[config.mk]
export PLATFORM = asap7
export DESIGN_NAME = hamming_class_search
export DESIGN_NICKNAME = d
export VERILOG_FILES = /design/src/rtl/hdc_search_pkg.sv /design/src/rtl/hvec_popcount.sv /design/src/rtl/hamming_class_search.sv
export SDC_FILE = /design/constraint.sdc
export NUM_CORES = 1
export LEC_CHECK = 0
export BUFFER_PORTS_ARGS = -buffer_cell BUFx2_ASAP7_75t_R
export CORE_UTILIZATION = 40
export CORNER = TC
export DETAILED_ROUTE_END_ITERATION = 10
export MAX_ROUTING_LAYER = M5
export SKIP_LAST_GASP = 1
export SYNTH_ARGS = -nofsm -noshare
export SYNTH_HDL_FRONTEND = slang
export SYNTH_HIERARCHICAL = 1
export SYNTH_MINIMUM_KEEP_SIZE = 0
export SYNTH_SLANG_ARGS = --single-unit
[constraint.sdc]
# times in ps, capacitances in fF
create_clock -name clk -period 2850 [get_ports clk]
set_clock_uncertainty 10 [all_clocks]
set_input_delay 712.5 -clock clk [delete_from_list [all_inputs] [get_ports clk]]
set_output_delay 712.5 -clock clk [all_outputs]
set_load 0.5 [all_outputs]
[src/rtl/hdc_search_pkg.sv]
// Shared types and defaults for the HDC associative-search stage.
// Latency: none (declarations only).
// Backpressure: not applicable.
package hdc_search_pkg;

  typedef enum logic [1:0] {
    LOAD   = 2'd0,
    SEARCH = 2'd1,
    DONE   = 2'd2
  } state_t;

  localparam int N_CLASSES_DEF = 8;
  localparam int N_FRAMES_DEF  = 3;

  // Width needed to hold a Hamming distance over the whole hypervector (0..frames*w).
  function automatic int dist_w(input int frames, input int w);
    return $clog2(frames * w + 1);
  endfunction

endpackage

[src/rtl/hvec_popcount.sv]
// Combinational population count of a W-bit vector.
// Latency: 0 cycles (pure combinational).
// Backpressure: not applicable.
module hvec_popcount #(
  parameter int W    = 64,
  parameter int PC_W = $clog2(W + 1)
) (
  input  logic [W-1:0]    vec,
  output logic [PC_W-1:0] count
);

  // Sum every bit; synthesis builds the adder tree.
  always_comb begin
    count = '0;
    for (int i = 0; i < W; i++) begin
      count = count + PC_W'(vec[i]);
    end
  end

endmodule

[src/rtl/hamming_class_search.sv]
// Loads a query hypervector, walks every class/frame of the generator, returns nearest class.
// Latency: N_FRAMES load beats, then N_CLASSES*N_FRAMES search cycles to out_valid.
// Backpressure: in_ready low outside LOAD; result held in DONE until out_ready.
module hamming_class_search
  import hdc_search_pkg::*;
#(
  parameter int DI_PARALLEL_W_BITS = 64,
  parameter int N_CLASSES          = N_CLASSES_DEF,
  parameter int N_FRAMES           = N_FRAMES_DEF,
  parameter int CLASS_ID_W         = $clog2(N_CLASSES),
  parameter int FRAME_IDX_W        = $clog2(N_FRAMES),
  parameter int DIST_W             = dist_w(N_FRAMES, DI_PARALLEL_W_BITS)
) (
  input  logic                          clk,
  input  logic                          rst_n,
  input  logic                          in_valid,
  output logic                          in_ready,
  input  logic [DI_PARALLEL_W_BITS-1:0] in_frame,
  output logic [CLASS_ID_W-1:0]         frame_id,
  output logic [FRAME_IDX_W-1:0]        frame_index,
  input  logic [DI_PARALLEL_W_BITS-1:0] class_vec_in,
  output logic                          out_valid,
  input  logic                          out_ready,
  output logic [CLASS_ID_W-1:0]         out_class,
  output logic [DIST_W-1:0]             out_dist
);

  localparam int PC_W = $clog2(DI_PARALLEL_W_BITS + 1);
  localparam logic [FRAME_IDX_W-1:0] LAST_FRAME = FRAME_IDX_W'(N_FRAMES - 1);
  localparam logic [CLASS_ID_W-1:0]  LAST_CLASS = CLASS_ID_W'(N_CLASSES - 1);

  state_t state, state_next;

  logic [N_FRAMES-1:0][DI_PARALLEL_W_BITS-1:0] query;
  logic [FRAME_IDX_W-1:0] load_cnt;
  logic [CLASS_ID_W-1:0]  cls_cnt;
  logic [FRAME_IDX_W-1:0] frm_cnt;
  logic [DIST_W-1:0]      acc;
  logic [DIST_W-1:0]      best_dist;
  logic [CLASS_ID_W-1:0]  best_class;

  logic [PC_W-1:0]   pc;
  logic [DIST_W-1:0] sum;
  logic              load_last;
  logic              frame_last;
  logic              search_last;

  hvec_popcount #(.W(DI_PARALLEL_W_BITS), .PC_W(PC_W)) u_popcount (
    .vec   (query[frm_cnt] ^ class_vec_in),
    .count (pc)
  );

  // Distance of the current class so far, including this frame; single-cycle path by design.
  always_comb begin
    sum         = acc + DIST_W'(pc);
    load_last   = in_valid && (load_cnt == LAST_FRAME);
    frame_last  = (frm_cnt == LAST_FRAME);
    search_last = frame_last && (cls_cnt == LAST_CLASS);
  end

  // State register.
  always_ff @(posedge clk or negedge rst_n) begin
    if (!rst_n) state <= LOAD;
    else        state <= state_next;
  end

  // Next-state decode and handshake/generator outputs.
  always_comb begin
    state_next  = state;
    in_ready    = 1'b0;
    out_valid   = 1'b0;
    out_class   = '0;
    out_dist    = '0;
    frame_id    = '0;
    frame_index = '0;
    case (state)
      LOAD: begin
        in_ready = 1'b1;
        if (load_last) state_next = SEARCH;
      end
      SEARCH: begin
        frame_id    = cls_cnt;
        frame_index = frm_cnt;
        if (search_last) state_next = DONE;
      end
      DONE: begin
        out_valid = 1'b1;
        out_class = best_class;
        out_dist  = best_dist;
        if (out_ready) state_next = LOAD;
      end
      default: state_next = LOAD;
    endcase
  end

  // Query capture, frame/class walk and running minimum; ties keep the earlier (lower) class.
  always_ff @(posedge clk or negedge rst_n) begin
    if (!rst_n) begin
      query      <= '0;
      load_cnt   <= '0;
      cls_cnt    <= '0;
      frm_cnt    <= '0;
      acc        <= '0;
      best_dist  <= '0;
      best_class <= '0;
    end else begin
      case (state)
        LOAD: begin
          if (in_valid) begin
            query[load_cnt] <= in_frame;
            if (load_last) begin
              load_cnt   <= '0;
              cls_cnt    <= '0;
              frm_cnt    <= '0;
              acc        <= '0;
              best_dist  <= '1;
              best_class <= '0;
            end else begin
              load_cnt <= load_cnt + FRAME_IDX_W'(1);
            end
          end
        end
        SEARCH: begin
          if (!frame_last) begin
            acc     <= sum;
            frm_cnt <= frm_cnt + FRAME_IDX_W'(1);
          end else begin
            if (sum < best_dist) begin
              best_dist  <= sum;
              best_class <= cls_cnt;
            end
            acc     <= '0;
            frm_cnt <= '0;
            cls_cnt <= cls_cnt + CLASS_ID_W'(1);
          end
        end
        DONE: begin
          if (out_ready) load_cnt <= '0;
        end
        default: load_cnt <= '0;
      endcase
    end
  end

endmodule

---- Yosys cells after proc, flatten, opt, wreduce, memory -nomap -nowiden ----
Cells that the tools add are included.
word-level totals
  bits in registers ....................... 220
  input bits .............................. 132
  output and inout bits ................... 18
  word-level logic and storage cells ...... 143
operators by class
  $add $sub $neg .......................... 67
  magnitude comparators ................... 4
  eq/ne operators ......................... 11
  multiplexer cells ....................... 38
  bitwise gates (word level) .............. 2
  reductions and logical operators ........ 11
operators by type and width
  kind                                                                          number
  7-bit by 1-bit adder with 7-bit output                                        62
  192-bit bitwise mux                                                           1
  64-bit binary-select mux with 2-bit select                                    1
  64-bit demux with 2-bit select                                                1
  64-bit two-way mux                                                            2
  8-bit two-way mux                                                             8
  64-bit XOR                                                                    1
  8-bit one-hot mux with 2 select lines                                         2
  3-bit two-way mux                                                             7
  2-bit two-way mux                                                             9
  2-bit inequality test, second input constant                                  6
  2-bit one-hot mux with 3 select lines                                         2
  3-bit one-hot mux with 2 select lines                                         2
  3-bit AND reduction                                                           3
  8-bit by 7-bit adder with 8-bit output                                        1
  8-bit less-than comparator                                                    1
  2-bit == test, second input constant                                          3
  2-bit by 3-bit less-than comparator with 1-bit output, second input constant  2
  5-bit AND reduction                                                           1
  2-bit by 1-bit adder with 2-bit output, second input constant                 2
  2-bit one-hot mux with 2 select lines                                         1
  4-bit AND reduction                                                           1
  3-bit by 1-bit adder with 3-bit output, second input constant                 1
  3-bit == test, second input constant                                          1
  9 further kinds                                                               12

---- Longest topological paths before layout ----
Gate-level depths: netlist of run 1.
  depth in word-level cells ............... 71
  depth in mapped cells ................... 39
  gate-level depth less buffers ........... 36

---- Modules after synthesis ----
The synthesis of run 1 kept the hierarchy.
modules (own cells, without submodules)
  module                instances  cells each  area each (µm²)  seq. area each (µm²)
  hamming_class_search  1          1246        175.572          83.398
  hvec_popcount         1          216         22.424           0.000

---- Worst setup path after synthesis of run 1 ----
OpenSTA, ideal clock, no wires.
  kind .................................... input port to flip-flop
  start ................................... input class_vec_in[0]
  end ..................................... register best_dist[1]
  setup time .............................. 27.6 ps
  arrival time ............................ 1828.0 ps
  setup slack ............................. 984.4 ps
  stages .................................. 33
  path through ............................ XOR2x2 > FAx1 > XOR2x2 > FAx1 > INVx1 > FAx1 > INVx1 > FAx1 > INVx1 > FAx1 > INVx1 > FAx1 > INVx1 > FAx1 > FAx1 > FAx1 > INVx2 > FAx1 > INVx1 > OA21x2 > OA21x2 > OA21x2 > XNOR2x1 > XNOR2x2 > NAND2x1 > OR4x1 > AO32x1 > XNOR2x1 > MAJx2 > OA211x2 > OR2x2 > BUFx6f > AOI22x1
between the ends
  longest elaborated chain between the ends .. 68
ends and longest elaborated chain
  item                                                   line                         text
  from (decl)                                            hamming_class_search.sv:21   input logic [DI_PARALLEL_W_BITS-1:0] class_vec_in,
  64-bit XOR                                             hamming_class_search.sv:49   .vec (query[frm_cnt] ^ class_vec_in),
  1-bit by 1-bit adder with 2-bit output                 hvec_popcount.sv:16          count = count + PC_W'(vec[i]);
  7-bit by 1-bit adder with 7-bit output (62 in series)  hvec_popcount.sv:16
  named net pc[4]                                        hamming_class_search.sv:42   logic [PC_W-1:0] pc;
  8-bit by 7-bit adder with 8-bit output                 hamming_class_search.sv:55   sum = acc + DIST_W'(pc);
  8-bit less-than comparator                             hamming_class_search.sv:128  if (sum < best_dist) begin
  2-bit inequality test (no line)                        n/a
  5-bit AND reduction (no line)                          n/a
  to (signal assigned)                                   hamming_class_search.sv:129  best_dist <= sum;
  to (decl)                                              hamming_class_search.sv:39   logic [DIST_W-1:0] best_dist;
The timed path passes the listed nets, and every way through them passes these cells. The select of a mux whose other input is x is not followed.
A chain may end at the register's enable or synchronous reset.

---- Worst setup path in the final report of run 1 ----
  start ................................... input class_vec_in[47]
  end ..................................... register best_dist[5]
between the ends
  longest elaborated chain between the ends .. 22
ends and longest elaborated chain
  item                                                                                           line
  64-bit XOR *                                                                                   hamming_class_search.sv:49
  7-bit by 1-bit adder with 7-bit output * (17 in series)                                        hvec_popcount.sv:16
  named net pc[4]                                                                                hamming_class_search.sv:42
  8-bit by 7-bit adder with 8-bit output *                                                       hamming_class_search.sv:55
  8-bit less-than comparator / 8-bit two-way mux (equally long branches)                         hamming_class_search.sv:128
  2-bit inequality test (no line) / 8-bit two-way mux (equally long branches)                    n/a
  5-bit AND reduction (no line) / 8-bit one-hot mux with 2 select lines (equally long branches)  n/a
Mark *: on every way through the listed nets, which the timed path passes. The rest lies on a longest branch. The select of a mux whose other input is x is not followed.

==> results of run 1 <==
[final cells by class]
cell class                      count  area, um^2  share of cell area, %
Tie cell                          220        9.62                   4.29
Inverter                          265        11.7                   5.21
Multi-Input combinational cell    897        96.9                   43.3
Tap cell                          164        4.78                   2.13
Sequential cell                   220        83.4                   37.2
Timing Repair Buffer              160        12.1                   5.39
Clock buffer                       22        5.09                   2.27
Clock inverter                      2       0.554                  0.247
[flip-flops by register name, indices dropped and copies added, names as in the netlist]
signal	count
query	192
acc	8
best_dist	8
best_class	3
cls_cnt	3
frm_cnt	2
load_cnt	2
state	2
[metal layers]
metal | GRT usage [%] | part of all wire [%] | vias to the layer above
M7 | - | 0 | -
M6 | - | 0 | 0
M5 | 2.33 | 4.5 | 0
M4 | 2.19 | 7.9 | 111
M3 | 16.6 | 47 | 558
M2 | 20.9 | 41 | 7249
M1 | - | - | 4910
[worst max-delay path by stage]
| stage | from | endpoint | cells after the start |
|---|---|---|---|
| finish | class_vec_in[47] | best_dist[5] | 30 |
| CTS | class_vec_in[47] | best_dist[5] | 30 |
| detailed placement | class_vec_in[47] | best_dist[5] | 30 |
| global placement | class_vec_in[39] | best_dist[2] | 28 |
| floorplan | class_vec_in[0] | best_dist[1] | 33 |
| global route | class_vec_in[47] | best_dist[5] | 30 |
[metrics by stage]
stage | instance area [um^2] | utilization [%] | std cells
final | 224 | 45.6 | 1950
after floorplan | 208 | - | 1681
after detailed placement | 218 | 44.5 | 1926
after global placement | 218 | 44.5 | 1926
after CTS | 224 | 45.6 | 1950
after global routing | 224 | 45.6 | 1950
[cell usage in the layout, fill, tap and decap left out, types with 6 or more instances in the layout]
master and n:
AO21x1 272, NOR2x1 213, DFFASRHQNx1 220, FAx1 53, AND2x2 10, MAJx2 11
BUFx2 153, OA211x2 66, NAND2x1 84, BUFx16f 12, XOR2x2 71, OA21x2 15
AND3x1 15, AO22x1 6, OR3x1 8, OAI21x1 7, INVx1 261, TIEHIx1 220
BUFx3 9, XNOR2x2 17
[critical path, delay by kind of cell]
| family | cells | cell delay [ps] |
|---|---|---|
| AOI/OAI and AO/OA | 6 | 203 |
| xor gates and xnor gates | 4 | 123 |
| adders and majority gates | 10 | 728 |
| buffers and inverters | 7 | 140 |
| and+or+nand+nor | 3 | 80 |
[kinds of logic after synthesis]
kind of cell	count (synthesis)
compound gates	394
xor+xnor	92
fa+ha+maj	64
buf+inv	344
flops	220
other cells	1
simple gates	347
==> results.md, run 1 <==
* Area of the core at 491 um^2
* Num CTS Buffers at 15
* R2r startpoint: frm_cnt[1]
* Mapped cell area at 198 um^2
* Pre-CTS WS at 810 ps
* Postcts setup bufs at 0
* Worst hold stages at 1
* Synth top area share at 42.1%
* Post-DR wirelength/cell at 2.11 um
* Synthesized flop and latch total at 220
* Total GRT Usage at 11.1%
* CTS tree: built
* Simple-gate portion of the synthesized area at 15.5%
* Crit path time final at 1941 ps
* Die area at 588 um^2
* Starting density of the core at 40.3%
* RSZ-0062 raised after global routing: false
* Max_cap viols at 0
* R2R Path End: best_dist[5]
* Vias at 12,828
* Main combinational cell family by area after synthesis: compound AO/OA/AOI/OAI gates
* M3 Wirelength at 1.91 mm
* Fin nets at 1,964
* Routed wire length at 4.11 mm
* Share of post-route cells with drive strength above 1 at 22.2%
* Most frequent CP cell: FAx1
* Yosys top cell by area: DFFASRHQNx1
* Root Buffer: BUFx8
* Failing checks: max-slew violations
* Largest net degree at the start of global routing at 129
* DRC errors left at 0
* WHS at 54.1 ps
* Synth unique cells at 43
* PortBufs at 149
* Slowest cell on crit path: FAx1
* Grt total ovfl at 0
* Complex-gate fraction of the synthesized area at 19.8%
* Most numerous cell in the Yosys netlist: AO21x1
* Post-synthesis adder-cell area fraction at 6.19%
* Clock sinks at 220
* Hold crit path type: reg -> reg
* # setup viols final at 0
* Syn Area/Cell at 0.135 um^2
* Setup_tns at 0 ps
* Status: complete, but fails checks
* Synth Flop Type: DFFASRHQNx1
* R2R depth at 34
* Final Cycle Share at 68.1%
* Worst skew pair latency at 86 ps
* CP max FO at 9
* First-pass GRT wire length at 6.48 mm
* Startpoint class of the critical path: primary input
* Seq/Total Area, Yosys at 42.1%
* N_diodes at 0
* FILL cells at 2,572
* Vias in the first global route at 12,183
* Fin. max-slew vios at 112
* Crit path kind: in -> reg
* CP required at 2902 ps
* Mean number of vias per cell at 6.58
* Num ports at 150
* Hold Startpoint: load_cnt[0]
* Worst-Margin Slew at 709 ps
* DP HPWL at 2.83 mm
* Initial drt markers at 276
* Critical Path Sink Type: register
* Relative slew slack at -122%
* WP data arrival at 1993 ps
* Final WS setup at 909 ps
* Placer Congestion at 0.589
* Post-cts resize count at 0
* XOR/XNOR Fraction of Synth Area at 7.48%
* First-pass DRT Iterations at 4
* Fin. Hold Viols at 0
* H-tree depth at 1
* FF-to-FF setup slack at 1177 ps
* Layout area overhead at 13.2%
* Largest stage delay, worst path at 139 ps
* Routed Antenna Nets at 0
* Clock slew at reported path FFs at 15 ps
* Synth warn at 33
* Synth async-reset ratio at 100%
* Top cells by area, synth: DFFASRHQNx1, AO21x1, NOR2x1
* Mapped Cells at 1,462
* Die W at 24.2 um
* Max Clk Rate at 515 MHz
* Hold buffers post-CTS at 0
* M4 WL at 324 um
* Chip Height at 24.2 um
* Most common library cells after synthesis: AO21x1, INVx1, DFFASRHQNx1
* Core Rows at 82
* Clock buffer depth at 3
* Worst hold path endpoint: load_cnt[0]
* Routed length on M2 at 1.69 mm
Power of run 1 is left out: the tool's default activity adds up to more than one toggle a clock period on the data nets, which glitch-free logic cannot reach.
==> run 2: changes to the inputs <==
ABC_AREA = 1   (was unset)
clock period = 1979 ps   (was 2850 ps; I/O delays follow)
==> run 2 against run 1 <==
- count of clock-buffer cells in the layout is 3 lower
- setup slack worse by 660 ps
- first-iteration DRC count is 6.5% higher
- the run still ends with max-slew violations unresolved
- critical path depth stayed put
- sequential cell count stayed put
==> results.md, run 2 <==
* Status: complete, but fails checks
* Failing checks: max-slew violations
* Largest stage delay, worst path at 118 ps
* Root Buffer: BUFx8
* Startpoint class of the critical path: primary input
* R2R depth at 34
* CP max FO at 6
* Final Cycle Share at 87.6%
* M4 WL at 349 um
* Num ports at 150
* DRC errors left at 0
* Synth top area share at 40.9%
* Core Rows at 83
* Fin. max-slew vios at 80
* Synth warn at 33
* First-pass GRT wire length at 7.01 mm
* FF/Latch Area at 83.4 um^2
* Critical Path Sink Type: register
* FF-to-FF setup slack at 338 ps
* # setup viols final at 0
* Worst skew pair latency at 87 ps
* Relative slew slack at -34.1%
* Setup_tns at 0 ps
* Multi-input logic area at 107 um^2
* Final core utilization at 45.9%
* Hold buffers post-CTS at 0
* H-tree depth at 1
* Routed Antenna Nets at 0
* Num CTS Buffers at 15
* Routed length on M2 at 1.81 mm
* Largest registers: query: 192 flops, acc: 8 flops, best_dist: 8 flops
* Crit path time final at 1735 ps
* WP data arrival at 1787 ps
* Area post-placement at 225 um^2
* Seq/Total Area, Yosys at 40.9%
* Most frequent CP cell: FAx1
* Commonest non-fill, non-tap cell in the layout: AO21x1
* PortBufs at 149
* M3 Wirelength at 2.16 mm
* Max Clk Rate at 577 MHz
* Bufs and invs on worst path at 9
* Die W at 24.6 um
* Max_cap viols at 0
* Top cells by area, synth: DFFASRHQNx1, AO21x1, NOR2x1
* Max layer used: M5
* Chip Height at 24.6 um
* Fin. Hold Viols at 0
* CP required at 2031 ps
* Syn Area/Cell at 0.144 um^2
* Design area at 232 um^2
* Fin nets at 1,921
* Dpl cells at 1,883
* RSZ-0062 raised after global routing: false
* Initial drt markers at 294
* Clock slew at reported path FFs at 15 ps
* Mapped Cells at 1,418
* Final Non-Filler Cells at 1,910
* DP HPWL at 3.02 mm
* Vias in the first global route at 12,569
* Synth Flop Type: DFFASRHQNx1
* Most numerous cell in the Yosys netlist: AO21x1
* Total GRT Usage at 11.7%
* Die area at 604 um^2
* Max reg flops at 192
* Synthesized flop and latch total at 220
* Starting density of the core at 40.4%
* Synth unique cells at 35
* Worst hold stages at 1
* Postcts setup bufs at 0
* CP delay by family, top: adder cells
* Area of the core at 505 um^2
* Reg with most FFs: query
* Yosys top cell by area: DFFASRHQNx1
* Layout area overhead at 13.6%
* Mapped cell area at 204 um^2
* Mean number of vias per cell at 6.89
* Post-cts resize count at 0
* First-pass DRT Iterations at 4
* Share of post-route cells with drive strength above 1 at 23.1%
* Post-DR wirelength/cell at 2.33 um
* Grt total ovfl at 0
* Routed wire length at 4.45 mm
* Largest net degree at the start of global routing at 130
* Most frequent cells in the layout: AO21x1, NOR2x1, DFFASRHQNx1, TIEHIx1, BUFx2
* Critical Path Stages at 30
* Crit path kind: in -> reg
* FILL cells at 2,548
* Worst-Margin Slew at 429 ps
* Most common library cells after synthesis: AO21x1, NOR2x1, DFFASRHQNx1
* Synth async-reset ratio at 100%
* Hold crit path type: reg -> reg
* CTS tree: built
* Placer Congestion at 0.613
* Slowest cell on crit path: FAx1
* Clock sinks at 220
* Clock buffer depth at 3
* Vias at 13,159
* N_diodes at 0
==> run 2: cell count changes in the layout (fill, tap and decap cells not counted), sizes merged, moves of 8 or more <==
cell and change:
AND2 +61, OA211 -66, AOI21 +21, XNOR2 -14, OAI22 +62, OA21 -15, NAND2 -31, INV -103
MAJ -8, NAND3 +18, XOR2 +17, NOR2 +15, AND3 +9, OAI21 +26
==> run 2: final cells by class <==
class,instances,share of cell area (%)
clock buffers,19,2.23
clock inverters,6,0.453
inverters,159,3.10
multi-input cells,958,46.3
flip-flops and latches,220,36.0
well taps,166,2.09
tie cells,220,4.15
repair buffers,162,5.69
==> run 2: cells by family (layout without fill, tap and decap cells) <==
| logic type | after synthesis | after routing | synth area share (%) |
|---|---|---|---|
| other cells | 1 | 220 | 0.0214 |
| compound gates | 405 | 405 | 20.3 |
| xor+xnor | 95 | 95 | 7.49 |
| fa+ha+maj | 56 | 56 | 5.50 |
| simple gates | 402 | 402 | 19.3 |
| buf+inv | 239 | 346 | 6.51 |
| flops | 220 | 220 | 40.9 |
==> run 2: final timing paths <==
check,start,end
min,cls_cnt[2],cls_cnt[2]
max in group asynchronous,rst_n,query[152]
max reg2reg,frm_cnt[0],best_dist[7]
min in group asynchronous,rst_n,query[79]
max,class_vec_in[47],best_dist[7]
min reg2reg,cls_cnt[2],cls_cnt[2]
==> run 2: worst reg2reg max path, delay by kind of cell, from the launching register on <==
kind	cells	stage delay, ps
compound gates	5	185
xor+xnor	1	37
fa+ha+maj	12	827
buf+inv	11	375
flops	1	68
simple gates	5	121
==> run 2: stage by stage <==
step / hold slack, ps / setup slack [ps]
after global routing: 51.5 / 168
after CTS: 47.3 / 229
final: 47.7 / 244
after global placement: 46.5 / 154
after floorplan: 45.3 / 361
after detailed placement: 47.9 / 137
==> run 2: layer usage <==
metal,vias up,track usage (%)
M1,4861,-
M4,109,1.98
M3,632,18.1
M5,0,1.90
M6,0,-
M7,-,-
M2,7557,21.9
Power of run 2 is left out for the same reason.
==> run 3: changes to the inputs <==
CORE_UTILIZATION = 50   (was 40)
PLACE_DENSITY = 0.71   (was unset)
==> run 3 against run 2 <==
- die area shrank 18%
- non-clock buffer count up 1
- sequential share of layout area down 0.061 points
- critical endpoint is now best_dist[6]
- global-route usage up 2.3 points
- utilization increased by 12 points
- hold slack gained 0.96 ps
- setup slack improved by 6.3 ps
- cell count up 0.37%
- the run now ends clean
==> results.md, run 3 (synthesis gave the netlist of run 2 again) <==
* Status: finished, final reports clean
* Die area at 493 um^2
* Share of post-route cells with drive strength above 1 at 24.1%
* Post-DR wirelength/cell at 2.23 um
* CP max FO at 66
* FILL cells at 2,159
* Crit path kind: reg -> reg
* Slowest cell on crit path: FAx1
* Chip Height at 22.2 um
* Commonest non-fill, non-tap cell in the layout: AO21x1
* First-pass DRT Iterations at 4
* FF/Latch Area at 83.4 um^2
* Startpoint class of the critical path: register
* Die W at 22.2 um
* M4 Use GR at 2.80%
* DRC errors left at 0
* First-pass GRT wire length at 6.76 mm
* Largest stage delay, worst path at 112 ps
* WP data arrival at 1801 ps
* Largest net degree at the start of global routing at 98
* Bufs and invs on worst path at 10
* Crit path time final at 1728 ps
* CTS tree: built
* Grt total ovfl at 0
* M3 global-route usage at 21.6%
* Max Clk Rate at 579 MHz
* Post-cts resize count at 0
* Final Cycle Share at 87.3%
* Clock slew at reported path FFs at 16 ps
* Initial drt markers at 313
* Hold crit path type: reg -> reg
* Setup_tns at 0 ps
* Vias at 13,329
* Placer Congestion at 0.617
* Total GRT Usage at 14.0%
* Core Rows at 74
* Fin nets at 1,935
* RSZ-0062 raised after global routing: false
* DP HPWL at 2.94 mm
* Clock sinks at 220
* Most frequent cells in the layout: AO21x1, NOR2x1, DFFASRHQNx1, TIEHIx1, BUFx2
* Top Usage Layer GRT: M2
* Fin. max-slew vios at 0
* Postcts setup bufs at 0
* Critical Path Sink Type: register
* PortBufs at 149
* Max reg flops at 192
* Clock buffer depth at 3
* # setup viols final at 0
* Starting density of the core at 50.7%
* Multi-input logic area at 107 um^2
* Routed wire length at 4.28 mm
* Vias in the first global route at 12,770
* Worst-Margin Slew at 236 ps
* H-tree depth at 1
* Mean number of vias per cell at 6.95
* Num CTS Buffers at 28
* Routed Antenna Nets at 0
* CP delay by family, top: adder cells
* CP required at 2052 ps
* Num ports at 150
* Root Buffer: BUFx4
* M2 Resource Use GR at 25.8%
* Reg with most FFs: query
* Area of the core at 402 um^2
* Most frequent CP cell: FAx1
* Max_cap viols at 0
* N_diodes at 0
* Layout area overhead at 13.8%
* Fin. Hold Viols at 0
* Largest registers: query: 192 flops, acc: 8 flops, best_dist: 8 flops
* Relative slew slack at 26.1%
* Worst skew pair latency at 104 ps
* Hold buffers post-CTS at 0
[run 3: cell types whose count changed in the layout (fill, tap and decap cells not counted), sizes merged]
cell,before,now
CKINVDC,2,0
INV,163,161
BUF,181,210
[run 3: final timing paths]
kind                       cells after the start  slack, ps      endpoint       start
max                                           33        251  best_dist[6]  frm_cnt[0]
min                                            1         49    cls_cnt[2]  cls_cnt[2]
max reg2reg                                   33        251  best_dist[6]  frm_cnt[0]
min reg2reg                                    1         49    cls_cnt[2]  cls_cnt[2]
max in group asynchronous                      2       1362     query[44]       rst_n
min in group asynchronous                      1        392     query[77]       rst_n
[run 3: layer usage]
metal / share of wire (%) / wire length, um / vias to the layer above
M4: 9.6 / 412 / 125
M5: 3.7 / 157 / 0
M3: 48 / 2070 / 737
M2: 38 / 1640 / 7568
M1: - / - / 4899
M7: 0 / 0 / -
M6: 0 / 0 / 0
[run 3: through the flow]
stage	hold slack (ps)	area, um^2	cells	worst slack (ps)	utilization (%)
floorplan	45.3	214	1637	361	-
global placement	46.7	224	1868	185	55.7
detailed placement	48.3	224	1868	166	55.7
CTS	47.9	232	1917	248	57.7
global route	49.5	232	1917	161	57.7
finish	48.7	232	1917	251	57.7
[run 3: area by class of cell]
| class | instances | share of cell area [%] |
|---|---|---|
| multi-input cells | 958 | 46.2 |
| inverters | 159 | 3.09 |
| well taps | 148 | 1.86 |
| clock buffers | 47 | 3.39 |
| tie cells | 220 | 4.15 |
| repair buffers | 163 | 5.29 |
| clock inverters | 2 | 0.0691 |
| flip-flops and latches | 220 | 35.9 |
Power of run 3 is left out for the same reason.
